--- src/rtl/ecc_op_sequencer.sv ---
// Sequences encode / decode / full-channel operations over a shared ECC encoder and decoder.
// Results, error status and a saturating completion counter are held in registers.
module ecc_op_sequencer #(
  parameter int DATA_WIDTH = 32
) (
  input  logic                  clk,
  input  logic                  rst,
  input  logic                  start,
  input  logic [1:0]            ctrl,
  input  logic [DATA_WIDTH-1:0] data_in,
  input  logic [DATA_WIDTH-1:0] noise,
  output logic [DATA_WIDTH-1:0] enc_data,
  input  logic [DATA_WIDTH-1:0] enc_codeword,
  output logic [DATA_WIDTH-1:0] dec_codeword,
  input  logic [DATA_WIDTH-1:0] dec_data,
  input  logic [1:0]            dec_num_of_errors,
  output logic                  busy,
  output logic [DATA_WIDTH-1:0] data_out,
  output logic [1:0]            num_of_errors,
  output logic                  operation_done,
  output logic                  op_error,
  output logic [15:0]           ops_count
);

  typedef enum logic [1:0] {
    IDLE = 2'd0,
    ENC  = 2'd1,
    DEC  = 2'd2,
    DONE = 2'd3
  } state_t;

  localparam logic [1:0] OP_ENC  = 2'b00;
  localparam logic [1:0] OP_DEC  = 2'b01;
  localparam logic [1:0] OP_FULL = 2'b10;
  localparam logic [1:0] OP_ILL  = 2'b11;

  state_t                state_q, state_d;
  logic [1:0]            ctrl_q, ctrl_d;
  logic [DATA_WIDTH-1:0] data_q, data_d;
  logic [DATA_WIDTH-1:0] noise_q, noise_d;
  logic [DATA_WIDTH-1:0] codeword_q, codeword_d;
  logic [DATA_WIDTH-1:0] data_out_q, data_out_d;
  logic [1:0]            num_err_q, num_err_d;
  logic                  op_error_q, op_error_d;
  logic [15:0]           ops_count_q, ops_count_d;

  always_ff @(posedge clk) begin
    if (rst) begin
      state_q     <= IDLE;
      ctrl_q      <= OP_ENC;
      data_q      <= '0;
      noise_q     <= '0;
      codeword_q  <= '0;
      data_out_q  <= '0;
      num_err_q   <= 2'b00;
      op_error_q  <= 1'b0;
      ops_count_q <= 16'h0000;
    end else begin
      state_q     <= state_d;
      ctrl_q      <= ctrl_d;
      data_q      <= data_d;
      noise_q     <= noise_d;
      codeword_q  <= codeword_d;
      data_out_q  <= data_out_d;
      num_err_q   <= num_err_d;
      op_error_q  <= op_error_d;
      ops_count_q <= ops_count_d;
    end
  end

  always_comb begin
    state_d     = state_q;
    ctrl_d      = ctrl_q;
    data_d      = data_q;
    noise_d     = noise_q;
    codeword_d  = codeword_q;
    data_out_d  = data_out_q;
    num_err_d   = num_err_q;
    op_error_d  = 1'b0;
    ops_count_d = ops_count_q;

    case (state_q)
      IDLE: begin
        if (start) begin
          if (ctrl == OP_ILL) begin
            op_error_d = 1'b1;
          end else begin
            ctrl_d  = ctrl;
            data_d  = data_in;
            noise_d = noise;
            state_d = (ctrl == OP_DEC) ? DEC : ENC;
          end
        end
      end
      ENC: begin
        codeword_d = enc_codeword;
        if (ctrl_q == OP_FULL) begin
          state_d = DEC;
        end else begin
          // Publishing here makes the result visible during the DONE cycle.
          data_out_d = enc_codeword;
          num_err_d  = 2'b00;
          state_d    = DONE;
        end
      end
      DEC: begin
        data_out_d = dec_data;
        num_err_d  = dec_num_of_errors;
        state_d    = DONE;
      end
      DONE: begin
        if (ops_count_q != 16'hFFFF) begin
          ops_count_d = ops_count_q + 16'd1;
        end
        state_d = IDLE;
      end
      default: state_d = IDLE;
    endcase
  end

  assign enc_data     = (state_q == ENC) ? data_q : '0;
  // Full channel feeds the decoder the corrupted codeword; plain decode uses the operand as-is.
  assign dec_codeword = (state_q != DEC)     ? '0 :
                        (ctrl_q == OP_FULL)  ? (codeword_q ^ noise_q) : data_q;

  assign busy           = (state_q != IDLE);
  assign operation_done = (state_q == DONE);
  assign op_error       = op_error_q;
  assign data_out       = data_out_q;
  assign num_of_errors  = num_err_q;
  assign ops_count      = ops_count_q;

endmodule

--- config.mk ---
export PLATFORM = ihp-sg13g2
export DESIGN_NAME = ecc_op_sequencer
export DESIGN_NICKNAME = d
export VERILOG_FILES = /design/src/rtl/ecc_op_sequencer.sv
export SDC_FILE = /design/constraint.sdc
export NUM_CORES = 1
export LEC_CHECK = 0
export ABC_AREA = 1
export BUFFER_PORTS_ARGS = -buffer_cell sg13g2_buf_2
export CORE_ASPECT_RATIO = 0.8
export CORE_MARGIN = 35
export CORE_UTILIZATION = 57
export CTS_CLUSTER_DIAMETER = 60
export DETAILED_ROUTE_END_ITERATION = 8
export PLACE_DENSITY = 0.88
export SYNTH_ARGS = -nofsm -noshare
export SYNTH_HDL_FRONTEND = slang
export SYNTH_SLANG_ARGS = --single-unit
--- constraint.sdc ---
create_clock -name clk -period 4.4 [get_ports clk]
set_input_delay 0.66 -clock clk [delete_from_list [all_inputs] [get_ports clk]]
set_output_delay 0.66 -clock clk [all_outputs]
set_load 0.01 [all_outputs]
--- ihp-sg13g2_excerpts/config.mk ---
# Excerpt of ihp-sg13g2/config.mk
# A value set with ?= is a default, which the design's own settings replace.
export DONT_USE_CELLS += \
sg13g2_lgcp_1 \
sg13g2_sighold \
sg13g2_slgcp_1 \
sg13g2_dfrbp_2
export CORE_MARGIN ?= 17.5
export PLACE_DENSITY ?= 0.65
export MIN_ROUTING_LAYER    ?= Metal2
export MAX_ROUTING_LAYER    ?= Metal5
--- ihp-sg13g2_excerpts/tech.lef ---
# Excerpt of ihp-sg13g2/lef/sg13g2_tech.lef
LAYER Metal1
  TYPE ROUTING ;
  DIRECTION HORIZONTAL ;
  PITCH 0.42 ;
  WIDTH 0.16 ;
END Metal1
LAYER Metal2
  TYPE ROUTING ;
  DIRECTION VERTICAL ;
  PITCH 0.48 ;
  WIDTH 0.20 ;
END Metal2
LAYER Metal3
  TYPE ROUTING ;
  DIRECTION HORIZONTAL ;
  PITCH 0.42 ;
  WIDTH 0.20 ;
END Metal3
LAYER Metal4
  TYPE ROUTING ;
  DIRECTION VERTICAL ;
  PITCH 0.48 ;
  WIDTH 0.20 ;
END Metal4
LAYER Metal5
  TYPE ROUTING ;
  DIRECTION HORIZONTAL ;
  PITCH 0.42 ;
  WIDTH 0.20 ;
END Metal5
# Excerpt of ihp-sg13g2/lef/sg13g2_stdcell.lef
SITE CoreSite
  CLASS CORE ;
  SIZE 0.48 BY 3.78 ;
END CoreSite
--- ihp-sg13g2_excerpts/setRC.tcl ---
# Excerpt of ihp-sg13g2/setRC.tcl
# Resistance in kohm and capacitance in pF, per um of wire. Final timing uses extracted values instead.
set_layer_rc -layer Metal2 -resistance 2.53519E-03 -capacitance 1.69121E-04
set_layer_rc -layer Metal3 -resistance 1.54329E-03 -capacitance 1.82832E-04
set_layer_rc -layer Metal4 -resistance 6.31424E-04 -capacitance 1.66454E-04
set_layer_rc -layer Metal5 -resistance 6.84051E-04 -capacitance 8.57431E-05
set_wire_rc -signal -resistance 2.07259E-03 -capacitance 1.73072E-04
set_wire_rc -clock -resistance 2.48603E-03 -capacitance 1.44812E-04
--- ihp-sg13g2_excerpts/cells.lib ---
/* Parts of the Liberty data used for synthesis and timing (excerpt, values as in the source). It
   holds, for a selection of cell families, the type with the most instances after synthesis (run
   1). Some cells of the worst setup path after layout (run 1) are included. Delay tables are given
   for some arcs of that path, cut to the rows and columns near its slews and loads. Where several
   tables fit an arc's edges, the slowest sets its delay; tables that set no delay on this path are
   left out. Everything else is left out. */
/* ihp-sg13g2/lib/sg13g2_stdcell_typ_1p20V_25C.lib */
library (sg13g2_stdcell_typ_1p20V_25C) {
  delay_model : table_lookup;
  capacitive_load_unit (1,pf);
  leakage_power_unit : "1pW";
  time_unit : "1ns";
  voltage_unit : "1V";
  nom_temperature : 25;
  nom_voltage : 1.2;
  operating_conditions (sg13g2_stdcell_typ_1p20V_25C) {
    process : 1;
    temperature : 25;
    voltage : 1.2;
  }
  lu_table_template (TIMING_DELAY_7x7ds1) {
    variable_1 : input_net_transition;
    variable_2 : total_output_net_capacitance;
  }
  cell (sg13g2_a21oi_1) {
    area : 9.072;
    cell_leakage_power : 114.477;
    pin (Y) {
      direction : "output";
      function : "!((A1*A2)+B1)";
      max_capacitance : 0.3;
      timing () {
        related_pin : "B1";
        timing_sense : negative_unate;
        timing_type : combinational;
        when : "(A1 * !A2)";
        cell_rise (TIMING_DELAY_7x7ds1) {
          index_1 ("0.0186, 0.0966");
          index_2 ("0.001, 0.0234");
          values ( \
            "0.0442518, 0.177882", \
            "0.0714742, 0.213119" \
          );
        }
      }
    }
    pin (A1) {
      direction : "input";
      capacitance : 0.00301392;
    }
    pin (A2) {
      direction : "input";
      capacitance : 0.00304949;
    }
    pin (B1) {
      direction : "input";
      capacitance : 0.00287829;
    }
  }
  cell (sg13g2_buf_1) {
    area : 7.2576;
    cell_leakage_power : 110.317;
    pin (X) {
      direction : "output";
      function : "A";
      max_capacitance : 0.3;
      timing () {
        related_pin : "A";
        timing_sense : positive_unate;
        timing_type : combinational;
        cell_rise (TIMING_DELAY_7x7ds1) {
          index_1 ("0.0966, 0.174, 0.3294, 0.6408");
          index_2 ("0.001, 0.0234, 0.039");
          values ( \
            "0.0829743, 0.149228, 0.192875", \
            "0.103788, 0.170779, 0.214343", \
            "0.132908, 0.202704, 0.246186", \
            "0.172056, 0.249008, 0.292117" \
          );
        }
      }
    }
    pin (A) {
      direction : "input";
      capacitance : 0.00226339;
    }
  }
  cell (sg13g2_buf_2) {
    area : 9.072;
    pin (X) {
      direction : "output";
      function : "A";
      max_capacitance : 0.6;
      timing () {
        related_pin : "A";
        timing_sense : positive_unate;
        timing_type : combinational;
        cell_rise (TIMING_DELAY_7x7ds1) {
          index_1 ("0.0186, 0.0966, 0.174");
          index_2 ("0.001, 0.0468");
          values ( \
            "0.0560683, 0.126202", \
            "0.0935084, 0.164723", \
            "0.117733, 0.190429" \
          );
        }
      }
    }
    pin (A) {
      direction : "input";
      capacitance : 0.00261926;
    }
  }
  cell (sg13g2_dfrbpq_1) {
    area : 48.9888;
    cell_leakage_power : 510.516;
    pin (Q) {
      direction : "output";
      function : "IQ";
      max_capacitance : 0.3;
      timing () {
        related_pin : "CLK";
        timing_sense : non_unate;
        timing_type : rising_edge;
        cell_rise (TIMING_DELAY_7x7ds1) {
          index_1 ("0.0186, 0.0966, 0.174");
          index_2 ("0.001, 0.0234");
          values ( \
            "0.156312, 0.221556", \
            "0.193883, 0.259702", \
            "0.219552, 0.28525" \
          );
        }
      }
    }
    pin (CLK) {
      direction : "input";
      capacitance : 0.00276968;
    }
    pin (D) {
      direction : "input";
      capacitance : 0.00141962;
    }
    pin (RESET_B) {
      direction : "input";
      capacitance : 0.00508666;
    }
    ff (IQ,IQN) {
      clear : "RESET_B'";
      clocked_on : "CLK";
      next_state : "D";
    }
  }
  cell (sg13g2_inv_1) {
    area : 5.4432;
    cell_leakage_power : 63.0032;
    pin (Y) {
      direction : "output";
      function : "!(A)";
      max_capacitance : 0.3;
      timing () {
        related_pin : "A";
        timing_sense : negative_unate;
        timing_type : combinational;
        cell_fall (TIMING_DELAY_7x7ds1) {
          index_1 ("0.0186, 0.0966");
          index_2 ("0.001, 0.0234");
          values ( \
            "0.0198838, 0.0721482", \
            "0.0396842, 0.11785" \
          );
        }
      }
    }
    pin (A) {
      direction : "input";
      capacitance : 0.00286745;
    }
  }
  cell (sg13g2_nor2_1) {
    area : 7.2576;
    pin (Y) {
      direction : "output";
      function : "!(A+B)";
      max_capacitance : 0.3;
      timing () {
        related_pin : "B";
        timing_sense : negative_unate;
        timing_type : combinational;
        cell_rise (TIMING_DELAY_7x7ds1) {
          index_1 ("0.0186, 0.0966, 0.174");
          index_2 ("0.0234, 0.039");
          values ( \
            "0.167884, 0.257977", \
            "0.203188, 0.293381", \
            "0.236449, 0.327929" \
          );
        }
      }
    }
    pin (A) {
      direction : "input";
      capacitance : 0.00304068;
    }
    pin (B) {
      direction : "input";
      capacitance : 0.00291906;
    }
  }
  cell (sg13g2_o21ai_1) {
    area : 9.072;
    cell_leakage_power : 126.64;
    pin (Y) {
      direction : "output";
      function : "!((A1+A2)*B1)";
      max_capacitance : 0.3;
      timing () {
        related_pin : "B1";
        timing_sense : negative_unate;
        timing_type : combinational;
        when : "(!A1 * A2)";
        cell_fall (TIMING_DELAY_7x7ds1) {
          index_1 ("0.0966, 0.174");
          index_2 ("0.001, 0.0234, 0.039");
          values ( \
            "0.0513187, 0.164905, 0.230136", \
            "0.0623565, 0.198658, 0.268314" \
          );
        }
      }
    }
    pin (A1) {
      direction : "input";
      capacitance : 0.00337155;
    }
    pin (A2) {
      direction : "input";
      capacitance : 0.0033406;
    }
    pin (B1) {
      direction : "input";
      capacitance : 0.00320963;
    }
  }
}
# Yosys cells after proc, flatten, opt, wreduce, memory -nomap -nowiden
# Cells that the tools add are included.
word_totals:
  mem_count: 0
  reg_bits: 151
  ramBits: 0
  input_bits: 135
  output_inout_bits: 117
  rom_bits: 0
  latchBits: 0
classes:
  magnitude_cmp: 0
  shifts: 0
  n_eq_ne: 11
  reduce_logical: 8
  div_mod_pow: 0
  muxes: 13
  n_bitwise: 4
  multipliers: 0
  n_addsub: 1
ops:
  columns: ["operator", "count"]
  rows:
  - ["$mux 32", 4]
  - ["$pmux 32 s2", 1]
  - ["$xor 32x32->32", 1]
  - ["$add 16x1->16 const B", 1]
  - ["$ne 16x16->1 const B", 1]
  - ["$eq 2x2->1 const B", 4]
  - ["$mux 2", 4]
  - ["$ne 2x2->1 const B", 4]
  - ["$pmux 2 s4", 1]
  - ["$reduce_and 2->1", 3]
  - ["$eq 2x1->1 const B", 2]
  - ["$pmux 2 s2", 1]
  - ["$reduce_bool 2->1", 2]
  - ["$not 1->1", 3]
  - ["$reduce_and 3->1", 1]
  - ["$reduce_or 3->1", 1]
  - ["$logic_not 2->1", 1]
  - ["$mux 1", 2]

# Logic depth before layout (Yosys ltp)
# Gate-level depths: netlist (run 1).
logic_depth:
  depth_word: 5
  ltp_mapped: 11

# Worst setup path after synthesis (run 1)
# No wires, ideal clock.
synth_timing:
  path_type: "reg2out"
  from: "register state_q[1]"
  to: "output dec_codeword[11]"
  slack_ns: 2.838
  path_buffers: 3
  stages_incl_launch_ff: 8
  t_arrival_ns: 0.902
  cell_sequence: "dfrbpq_1 > inv_1 > nor2_1 > buf_1 > buf_1 > buf_1 > o21ai_1 > a21oi_1"
synth_between:
  elab_chain_len: 2
synth_rtl:
  columns: ["element", "line_no", "text"]
  rows:
  - ["start, declared", "37", "state_t state_q, state_d;"]
  - ["start signal, assigned", "59", "state_q <= state_d;"]
  - ["$ne 2x2->1", "123", "assign dec_codeword = (state_q != DEC) ? '0 :"]
  - ["$mux 32", "123", null]
  - ["end, declared", "14", "output logic [DATA_WIDTH-1:0] dec_codeword,"]
# Every way passes these cells.

# Final worst setup path (run 1)
layout_timing:
  from: "register state_q[1]"
  to: "output dec_codeword[5]"
# Same word-level chain as after synthesis.

# Use of the excerpt's cells after synthesis (run 1)
synth_cell_usage:
  columns: ["lib_cell", "count", "total_area_um2"]
  rows:
  - ["a21oi_1", 209, 1896.0]
  - ["o21ai_1", 165, 1496.9]
  - ["dfrbpq_1", 151, 7397.3]
  - ["inv_1", 118, 642.3]
  - ["buf_1", 69, 500.8]
  - ["nor2_1", 46, 333.8]
  - ["buf_2", 1, 9.1]
  - ["types not in the excerpt (15)", 130, 1436.9]
  - ["all cells", 889, 13713.2]

# Cell delays on the worst setup path of the routed design (run 1)
# Loads are pin plus wire capacitance. Wire resistance can move a delay away from a plain table lookup.
layout_path_start:
  path_type: "reg2out"
  launch_clk_at_ns: 0.3642
layout_path_arcs:
  columns: ["lib_cell", "pins", "edges", "input_wire_delay_ns", "input_transition_ns", "fanout", "load_pF", "arc_delay_ns"]
  rows:
  - ["dfrbpq_1", "CLK->Q", "rise->rise", 0.0000, 0.0244, 3, 0.0121, 0.1914]
  - ["inv_1", "A->Y", "rise->fall", 0.0002, 0.0582, 2, 0.0069, 0.0472]
  - ["nor2_1", "B->Y", "fall->rise", 0.0000, 0.0339, 7, 0.0327, 0.2284]
  - ["buf_1", "A->X", "rise->rise", 0.0002, 0.2792, 6, 0.0257, 0.1986]
  - ["buf_1", "A->X", "rise->rise", 0.0003, 0.1122, 6, 0.0269, 0.1631]
  - ["buf_1", "A->X", "rise->rise", 0.0003, 0.1158, 5, 0.0240, 0.1560]
  - ["buf_1", "A->X", "rise->rise", 0.0003, 0.1044, 7, 0.0305, 0.1710]
  - ["buf_1", "A->X", "rise->rise", 0.0006, 0.1305, 8, 0.0370, 0.1964]
  - ["o21ai_1", "B1->Y", "rise->fall", 0.0006, 0.1565, 1, 0.0075, 0.0977]
  - ["a21oi_1", "B1->Y", "fall->rise", 0.0001, 0.0752, 1, 0.0062, 0.0966]
  - ["buf_2", "A->X", "rise->rise", 0.0001, 0.0835, 1, 0.0165, 0.1112]
layout_capture:
  t_arrival_ns: 2.0249
  required_time_ns: 3.7400
  slack_ns: 1.7151

==> results.json, run 1 <==
{
  "outcome": "complete, but fails checks",
  "violations": "fanout limit",
  "drcViolationCount": 0,
  "yosys_warnings": 1,
  "nFillCells": 880,
  "layout.nets": 1504,
  "skew_ns": 0.00751,
  "p_int_mw": 3.36,
  "wl_per_cell_um": 27.9,
  "slew_headroom_pct": 82.4,
  "gp_congestion": 0.604,
  "drv_fanout": 1,
  "cp_max_fo": 8,
  "initial_core_util_pct": 59.8,
  "cts_resized": 0,
  "root_buffer": "buf_8",
  "holdBufCountCts": 0,
  "cts_max_level": 5,
  "cts_buffer_depth": 3,
  "num_rows": 35,
  "power_frac_comb_pct": 12.2,
  "clock_power_share_pct": 37.0,
  "max_freq_ghz": 0.372,
  "drt-pass1-iter-count": 4,
  "crit_path_start_kind": "flop",
  "synth.distinct_cells": 22,
  "crit_type": "flop to output pin",
  "diodes": 0,
  "portBuffers": 251,
  "dp_hpwl_um": 31000,
  "max-vdd-ir-drop_mv": 4.82,
  "grt_pass1_vias": 7602,
  "place_ws_ns": 2.18,
  "ys_seq_area_share_pct": 53.9,
  "cts_num_sinks": 151,
  "finalSetupTns_ns": 0,
  "critPathCaptureType": "output pin",
  "cp.required_ns": 3.74,
  "fin_crit_ns": 2.68,
  "dpl.cell_count": 1318,
  "period_share_pct": 61.0,
  "syn_inst": 889,
  "syn_area_um2": 13700,
  "grt_usage_pct": 9.82,
  "antenna_found_initial": 0,
  "cts_buffers": 49,
  "die-area_um2": 50800,
  "drtIter0Drc": 409,
  "grt-ovfl-total": 0,
  "hp-class": "flop to flop",
  "hold_viol": 0,
  "setup-violations-final": 0,
  "timing.final.ws_setup_ns": 1.72,
  "p_switching_mw": 0.870,
  "synth_seq_cells": 151,
  "num_vias": 7385,
  "power.total_mw": 4.23,
  "route.metal3.wl_um": 17700,
  "metal4_length_um": 1510,
  "core_area_um2": 22900,
  "tap_cells": 0,
  "clk_pin_slew_worst_paths_ns": 0.02,
  "rsz0062_at_grt": "false",
  "fin_util_pct": 82.1,
  "maxSlewViolCount": 0,
  "area_growth_pct": 37.3,
  "grt_start_max_net_pins": 17,
  "p_sw_share_pct": 20.6,
  "wirelength_um": 38400,
  "power_density_nw_per_um2": 225,
  "viasPerCell": 5.37,
  "drt-metal2-wl_um": 19100,
  "ant_nets": 0,
  "seqPwrFrac_pct": 50.8,
  "layout-drive-gt1-share_pct": 23.0,
  "avgSynthCellArea_um2": 15.4,
  "tritoncts": "built",
  "grt_pass1_wl_um": 55400,
  "power.leakage_nw": 402,
  "critPathArrivalTime_ns": 2.02,
  "tightestPinTransition_ns": 0.441,
  "io_pins": 252,
  "clk_latency_ns": 0.37,
  "max-cap-violations": 0,
  "die_x_um": 243,
  "die_h_um": 209,
  "post-cts-setup-buffer-count": 0,
  "instances_no_fill": 1376
}
-- cells in the final DEF (no fill, tap or decap) --
master,netlist,routed
a21oi_1,209,209
a22oi_1,2,2
buf_2,1,251
buf_16,0,16
nand4_1,1,1
xnor2_1,37,37
and3_1,1,1
a21oi_2,5,5
nand2_2,7,7
nor2b_2,1,1
buf_1,69,99
buf_8,0,33
nor3_2,4,4
nor2b_1,36,36
nor2_1,46,46
nand2_1,16,16
dfrbpq_1,151,151
nor3_1,4,4
tiehi,1,151
and2_1,1,1
o21ai_1,165,165
nand3_1,13,13
inv_1,118,127
-- cell type report --
class | count | area [µm²] | area share [%]
clock inverter | 9 | 49.0 | 0.260
clock buffer | 49 | 1500 | 7.99
multi-input combinational | 548 | 5140 | 27.3
timing repair buffer | 350 | 3000 | 15.9
tie | 151 | 1100 | 5.82
sequential | 151 | 7400 | 39.3
inverter | 118 | 642 | 3.41
-- cell usage after synthesis --
library cell / count / area, µm²
a21oi_1: 209 / 1900
o21ai_1: 165 / 1500
dfrbpq_1: 151 / 7400
inv_1: 118 / 642
buf_1: 69 / 501
nor2_1: 46 / 334
xnor2_1: 37 / 537
nor2b_1: 36 / 327
nand2_1: 16 / 116
nand3_1: 13 / 118
nand2_2: 7 / 76.2
a21oi_2: 5 / 72.6
nor3_1: 4 / 36.3
nor3_2: 4 / 65.3
a22oi_1: 2 / 21.7
and2_1: 1 / 9.07
and3_1: 1 / 12.7
buf_2: 1 / 9.07
buf_4: 1 / 14.5
nand4_1: 1 / 10.9
nor2b_2: 1 / 12.7
tiehi: 1 / 7.26
-- flip-flops by register name (all words and copies together), names as in the netlist --
register and flops:
codeword_q 32, ctrl_q 2, data_out 32, data_q 32
noise_q 32, num_of_errors 2, op_error 1, ops_count 16
state_q 2
-- routing by layer --
layer,global-route usage [%],vias to the layer above,share of wire (%)
Metal5,0,-,0.073
Metal4,0.535,2,3.9
Metal3,16.2,151,46
Metal2,23.3,3350,50
Metal1,-,3882,-
-- critical path, stage by stage (launching register included) --
cell and delay, ns:
dfrbpq_1 0.19, inv_1 0.05, nor2_1 0.23, buf_1 0.20, buf_1 0.16, buf_1 0.16
buf_1 0.17, buf_1 0.20, o21ai_1 0.10, a21oi_1 0.10, buf_2 0.11
-- stage by stage --
| step | instance area, µm² | hold slack [ns] |
|---|---|---|
| 6_report | 18800 | 0.294 |
| 5_1_grt | 18800 | 0.308 |
| 4_1_cts | 18800 | 0.294 |
| 3_5_place_dp | 17300 | 0.286 |
| 3_3_place_gp | 17300 | 0.282 |
| 2_1_floorplan | 14800 | 0.267 |
-- worst paths after layout --
| kind | start | to | slack (ns) | cells after the start |
|---|---|---|---|---|
| worst max-delay path | state_q[1] | dec_codeword[5] | 1.72 | 10 |
| worst min-delay path | noise_q[23] | noise_q[23] | 0.29 | 2 |
| worst max register to register | ops_count[2] | ops_count[5] | 2.26 | 12 |
| worst min register to register | noise_q[23] | noise_q[23] | 0.29 | 2 |
-- logic make-up (layout without fill, tap and decap cells) --
logic type             Yosys count  after routing  synth area share, %
AO/OA/AOI/OAI                  381            381                 25.4
buffers and inverters          189            526                 8.51
flip-flops                     151            151                 53.9
AND/OR/NAND/NOR                130            130                 8.15
XOR/XNOR                        37             37                 3.92
other                            1            151               0.0529
-- power groups by stage --
stage	clock network [mW]	logic [mW]	registers, mW
after floorplan	0	0.278	2.15
after global placement	0	0.489	2.15
after detailed placement	0	0.501	2.16
after CTS	1.57	0.511	2.15
after global routing	1.64	0.573	2.16
final	1.56	0.517	2.15
No activity file was read; power rests on OpenSTA's default activity.
==> run 2: changes to the inputs <==
ABC_AREA = 0   (was 1)
CORE_UTILIZATION = 53   (was 57)
PLACE_DENSITY = 0.82   (was 0.88)
clock period = 2.6 ns   (was 4.4 ns; I/O delays follow)
==> results.json, run 2 <==
{
  "outcome": "complete, but fails checks",
  "violations": "fanout limit",
  "core_area_um2": 26300,
  "cts_buffers": 49,
  "synth_seq_cells": 151,
  "setup-violations-final": 0,
  "yosys.area.top_type": "dfrbpq_1",
  "ys.flop_type": "dfrbpq_1",
  "timing.final.ws_setup_ns": 0.521,
  "drcViolationCount": 0,
  "cp.required_ns": 2.21,
  "die-area_um2": 54800,
  "viasPerCell": 5.33,
  "maxSlewViolCount": 0,
  "rrSetupSlack_ns": 0.88,
  "drt-pass1-iter-count": 5,
  "cts_resized": 0,
  "root_buffer": "buf_8",
  "grt_pass1_vias": 7694,
  "tritoncts": "built",
  "avgSynthCellArea_um2": 15.6,
  "crit_path_start_kind": "flop",
  "max-cap-violations": 0,
  "drtIter0Drc": 392,
  "max-vdd-ir-drop_mv": 7.11,
  "portBuffers": 251,
  "power.leakage_nw": 555,
  "hold_viol": 0,
  "dp_hpwl_um": 31800,
  "r2r_start": "state_q[0]",
  "grt-ovfl-total": 0,
  "ff_latch_area_um2": 7400,
  "syn_area_um2": 14200,
  "grt_usage_pct": 8.96,
  "worstSetupEndpoint": "enc_data[8]",
  "synth.distinct_cells": 30,
  "yosysMostFrequentCell": "nand2_1",
  "crit_start": "state_q[0]",
  "gp_congestion": 0.612,
  "min_from": "data_in[0]",
  "fin_crit_ns": 2.08,
  "nFillCells": 1271,
  "critPathCaptureType": "output pin",
  "clk_latency_ns": 0.37,
  "antenna_found_initial": 0,
  "place_ws_ns": 0.884,
  "grt_start_max_net_pins": 17,
  "wl_per_cell_um": 27.7,
  "cts_num_sinks": 151,
  "grt_pass1_wl_um": 56200,
  "layout_commonest_cell": "buf_2",
  "die_x_um": 253,
  "critPathArrivalTime_ns": 1.69,
  "io_pins": 252,
  "wirelength_um": 38400,
  "cts_max_level": 5,
  "layout_common_cells": "252 x buf_2, 203 x nand2_1, 151 x dfrbpq_1, 151 x tiehi, 141 x a21oi_1",
  "finalSetupTns_ns": 0,
  "post-cts-setup-buffer-count": 0,
  "skew_ns": 0.00424,
  "netlist_top_cells_count": "203 x nand2_1, 151 x dfrbpq_1, 141 x a21oi_1",
  "tap_cells": 0,
  "layout.nets": 1514,
  "yosys_warnings": 1,
  "diodes": 0,
  "hp-class": "input pin to flop",
  "rr_worst_depth": 7,
  "num_vias": 7384,
  "yosys.area.top_type_share_pct": 52.0,
  "ant_nets": 0,
  "crit_type": "flop to output pin",
  "max_freq_ghz": 0.481,
  "rr_endpoint": "data_out[15]",
  "area_growth_pct": 34.3,
  "ys_seq_area_share_pct": 52.0,
  "holdBufCountCts": 0,
  "multi_input_area_um2": 6070,
  "initial_core_util_pct": 54.1,
  "cp_max_fo": 8,
  "syn_inst": 914,
  "slew_headroom_pct": 81.7,
  "num_rows": 38,
  "rsz0062_at_grt": "false",
  "yosys-top-cells-area": "dfrbpq_1 52%, nand2_1 10%, a21oi_1 9.0%",
  "fin_util_pct": 72.7,
  "clk_pin_slew_worst_paths_ns": 0.03,
  "power_density_nw_per_um2": 364,
  "cts_buffer_depth": 3,
  "drv_fanout": 1,
  "die_h_um": 217,
  "period_share_pct": 80.0,
  "tightestPinTransition_ns": 0.460,
  "layout-drive-gt1-share_pct": 21.9
}
-- run 2: cell families (layout without fill, tap and decap cells) --
logic type,after synthesis,after routing,share of synthesized area (%)
and+or+nand+nor,452,452,24.9
AOI/OAI and AO/OA,155,155,9.94
DFF,151,151,52.0
buffers and inverters,87,409,5.26
muxes,36,36,4.59
xor gates and xnor gates,32,32,3.27
other,1,151,0.0510
-- run 2: metrics by stage --
stage	cells	power (mW)	cell area, µm²	hold slack [ns]
2_1_floorplan	1064	4.02	15300	0.278
3_3_place_gp	1328	4.31	17500	0.292
3_5_place_dp	1328	4.33	17500	0.297
4_1_cts	1386	6.97	19100	0.166
5_1_grt	1386	7.19	19100	0.163
6_report	1386	6.95	19100	0.193
-- run 2: routing by layer --
metal,vias to the layer above,GRT usage (%),wire (µm)
Metal1,3888,-,-
Metal2,3355,20.9,19400
Metal3,139,15.4,18000
Metal4,2,0.131,1010
Metal5,-,0,5
-- run 2: final cells by class --
cell class                      instances  area share, %
Clock buffer                           49           7.87
Sequential cell                       151           38.7
Inverter                               11          0.313
Tie cell                              151           5.74
Clock inverter                          9          0.256
Multi-Input combinational cell        675           31.8
Timing Repair Buffer                  340           15.3
-- run 2: worst min path at each step --
stage | endpoint | slack, ns | cells after the start
2_1_floorplan | ctrl_q[1] | 0.28 | 2
3_3_place_gp | num_of_errors[0] | 0.29 | 2
3_5_place_dp | ops_count[15] | 0.30 | 2
4_1_cts | data_q[22] | 0.17 | 3
5_1_grt | data_q[22] | 0.16 | 3
6_report | data_q[0] | 0.19 | 3
-- run 2: critical path, cell delays in order, from the launching register on --
cell      delay, ns
dfrbpq_1       0.25
nor2b_1        0.25
buf_1          0.18
buf_1          0.22
buf_1          0.19
and2_1         0.13
buf_2          0.10
-- run 2: power by group --
group | switching (mW) | internal, mW | total (mW)
sequential | 0.0850 | 3.42 | 3.51
combinational | 0.473 | 0.335 | 0.808
clock | 0.797 | 1.83 | 2.63
==> run 3: changes to the inputs <==
ABC_AREA = 1   (was 0)
CORE_UTILIZATION = 48   (was 53)
PLACE_DENSITY = 0.79   (was 0.82)
clock period = 1.7 ns   (was 2.6 ns; I/O delays follow)
==> results.json, run 3 (synthesized netlist as in run 1, its figures left out) <==
{
  "period_share_pct": 93.1,
  "wirelength_um": 37800,
  "r2r_start": "ops_count[1]",
  "placed_area_um2": 17400,
  "grtUsagemetal4_pct": 0.180,
  "rr_worst_depth": 11,
  "crit_path_start_kind": "flop",
  "cp.required_ns": 1.94,
  "tightestPinTransition_ns": 0.400,
  "ant_nets": 0,
  "die_h_um": 221,
  "hold_viol": 0,
  "layout-drive-gt1-share_pct": 25.7,
  "clk_pin_slew_worst_paths_ns": 0.03,
  "metal3_usage_pct": 13.9,
  "area_growth_pct": 39.2,
  "drtIter0Drc": 381,
  "critPathCaptureType": "flop",
  "crit_start": "ops_count[1]",
  "power.total_mw": 10.9,
  "io_pins": 252,
  "crit_type": "flop to flop",
  "max-cap-violations": 0,
  "dp_hpwl_um": 31300,
  "layout.nets": 1519,
  "outcome": "complete, but fails checks",
  "cts_max_level": 5,
  "drv_fanout": 1,
  "initial_core_util_pct": 49.3,
  "cp_max_fo": 8,
  "power.leakage_nw": 669,
  "hp-class": "input pin to flop",
  "antenna_found_initial": 0,
  "max-vdd-ir-drop_mv": 11.3,
  "cts_buffer_depth": 3,
  "critPathArrivalTime_ns": 1.83,
  "cts_buffers": 49,
  "rr_endpoint": "ops_count[3]",
  "grt_start_max_net_pins": 17,
  "slew_headroom_pct": 84.1,
  "maxSlewViolCount": 0,
  "grt_pass1_wl_um": 54000,
  "die-area_um2": 57300,
  "worstSetupEndpoint": "ops_count[3]",
  "power_density_nw_per_um2": 573,
  "diodes": 0,
  "num_rows": 39,
  "cts_num_sinks": 151,
  "skew_ns": 0.00341,
  "tap_cells": 0,
  "viasPerCell": 5.28,
  "busiest_layer": "Metal2",
  "rrSetupSlack_ns": 0.12,
  "use_metal2_pct": 20.4,
  "layout_common_cells": "277 x buf_2, 209 x a21oi_1, 165 x o21ai_1",
  "grt_pass1_vias": 7541,
  "num_vias": 7338,
  "portBuffers": 251,
  "drcViolationCount": 0,
  "setup-violations-final": 0,
  "fin_crit_ns": 1.58,
  "layout_commonest_cell": "buf_2",
  "grt-ovfl-total": 0,
  "violations": "fanout limit",
  "grt_usage_pct": 8.46,
  "nFillCells": 1384,
  "clk_latency_ns": 0.37,
  "max_freq_ghz": 0.632,
  "wl_per_cell_um": 27.2,
  "drt-pass1-iter-count": 4,
  "core_area_um2": 27800,
  "die_x_um": 259,
  "holdBufCountCts": 0,
  "tritoncts": "built",
  "gp_congestion": 0.605,
  "root_buffer": "buf_8",
  "design_area_um2": 19100
}
## run 3: worst min path at each step
stage | start | to | slack, ns | cells past startpoint
floorplan | ctrl_q[0] | ctrl_q[0] | 0.27 | 2
global placement | ctrl_q[0] | ctrl_q[0] | 0.28 | 2
detailed placement | ctrl_q[1] | ctrl_q[1] | 0.28 | 2
CTS | rst | ops_count[7] | 0.04 | 2
global route | rst | ops_count[7] | 0.04 | 2
finish | rst | ops_count[7] | 0.06 | 2
## run 3: what timing repair did
| item | in CTS | in global routing |
|---|---|---|
| cloned | 0 | 0 |
| setup endpoints to repair | 28 | 42 |
| resized for setup | 12 | 16 |
| pin swaps | 0 | 4 |
| setup buffers | 0 | 4 |
## run 3: worst max-delay path, stage by stage (launching register included)
cell	delay, ns
dfrbpq_2	0.20
nand2_2	0.08
nor3_2	0.09
nand4_1	0.15
nor3_2	0.17
nand3_1	0.15
nor3_2	0.12
nand3_1	0.09
buf_4	0.11
buf_1	0.11
a21oi_1	0.08
nor2b_1	0.10
## run 3: through the flow
step | hold slack [ns] | setup WS, ns | std cells | util [%] | setup TNS, ns
6_report | 0.0579 | 0.117 | 1391 | 68.6 | 0
3_5_place_dp | 0.284 | 0.0439 | 1329 | 62.7 | 0
2_1_floorplan | 0.267 | 0.194 | 1039 | - | 0
4_1_cts | 0.0382 | 0.00224 | 1387 | 68.4 | 0
3_3_place_gp | 0.280 | 0.169 | 1329 | 62.7 | 0
5_1_grt | 0.0389 | -0.0294 | 1391 | 68.6 | -0.109
## run 3: per-layer routing
metal   wire [µm]  vias up
Metal2      19900     3261
Metal5         19        -
Metal1          -     3910
Metal3      16800      160
Metal4       1050        7
## run 3: where the power goes
| group | internal [mW] | switching, mW |
|---|---|---|
| registers | 5.39 | 0.159 |
| clock network | 2.80 | 1.22 |
| logic | 0.541 | 0.823 |
| total | 8.73 | 2.20 |
## run 3: cell type report
type | count | area, µm² | area share, %
Clock buffer | 49 | 1500 | 7.88
Clock inverter | 9 | 49.0 | 0.257
Inverter | 118 | 642 | 3.36
Multi-Input combinational cell | 548 | 5150 | 27.0
Sequential cell | 151 | 7400 | 38.8
Tie cell | 151 | 1100 | 5.74
Timing Repair Buffer | 365 | 3240 | 17.0
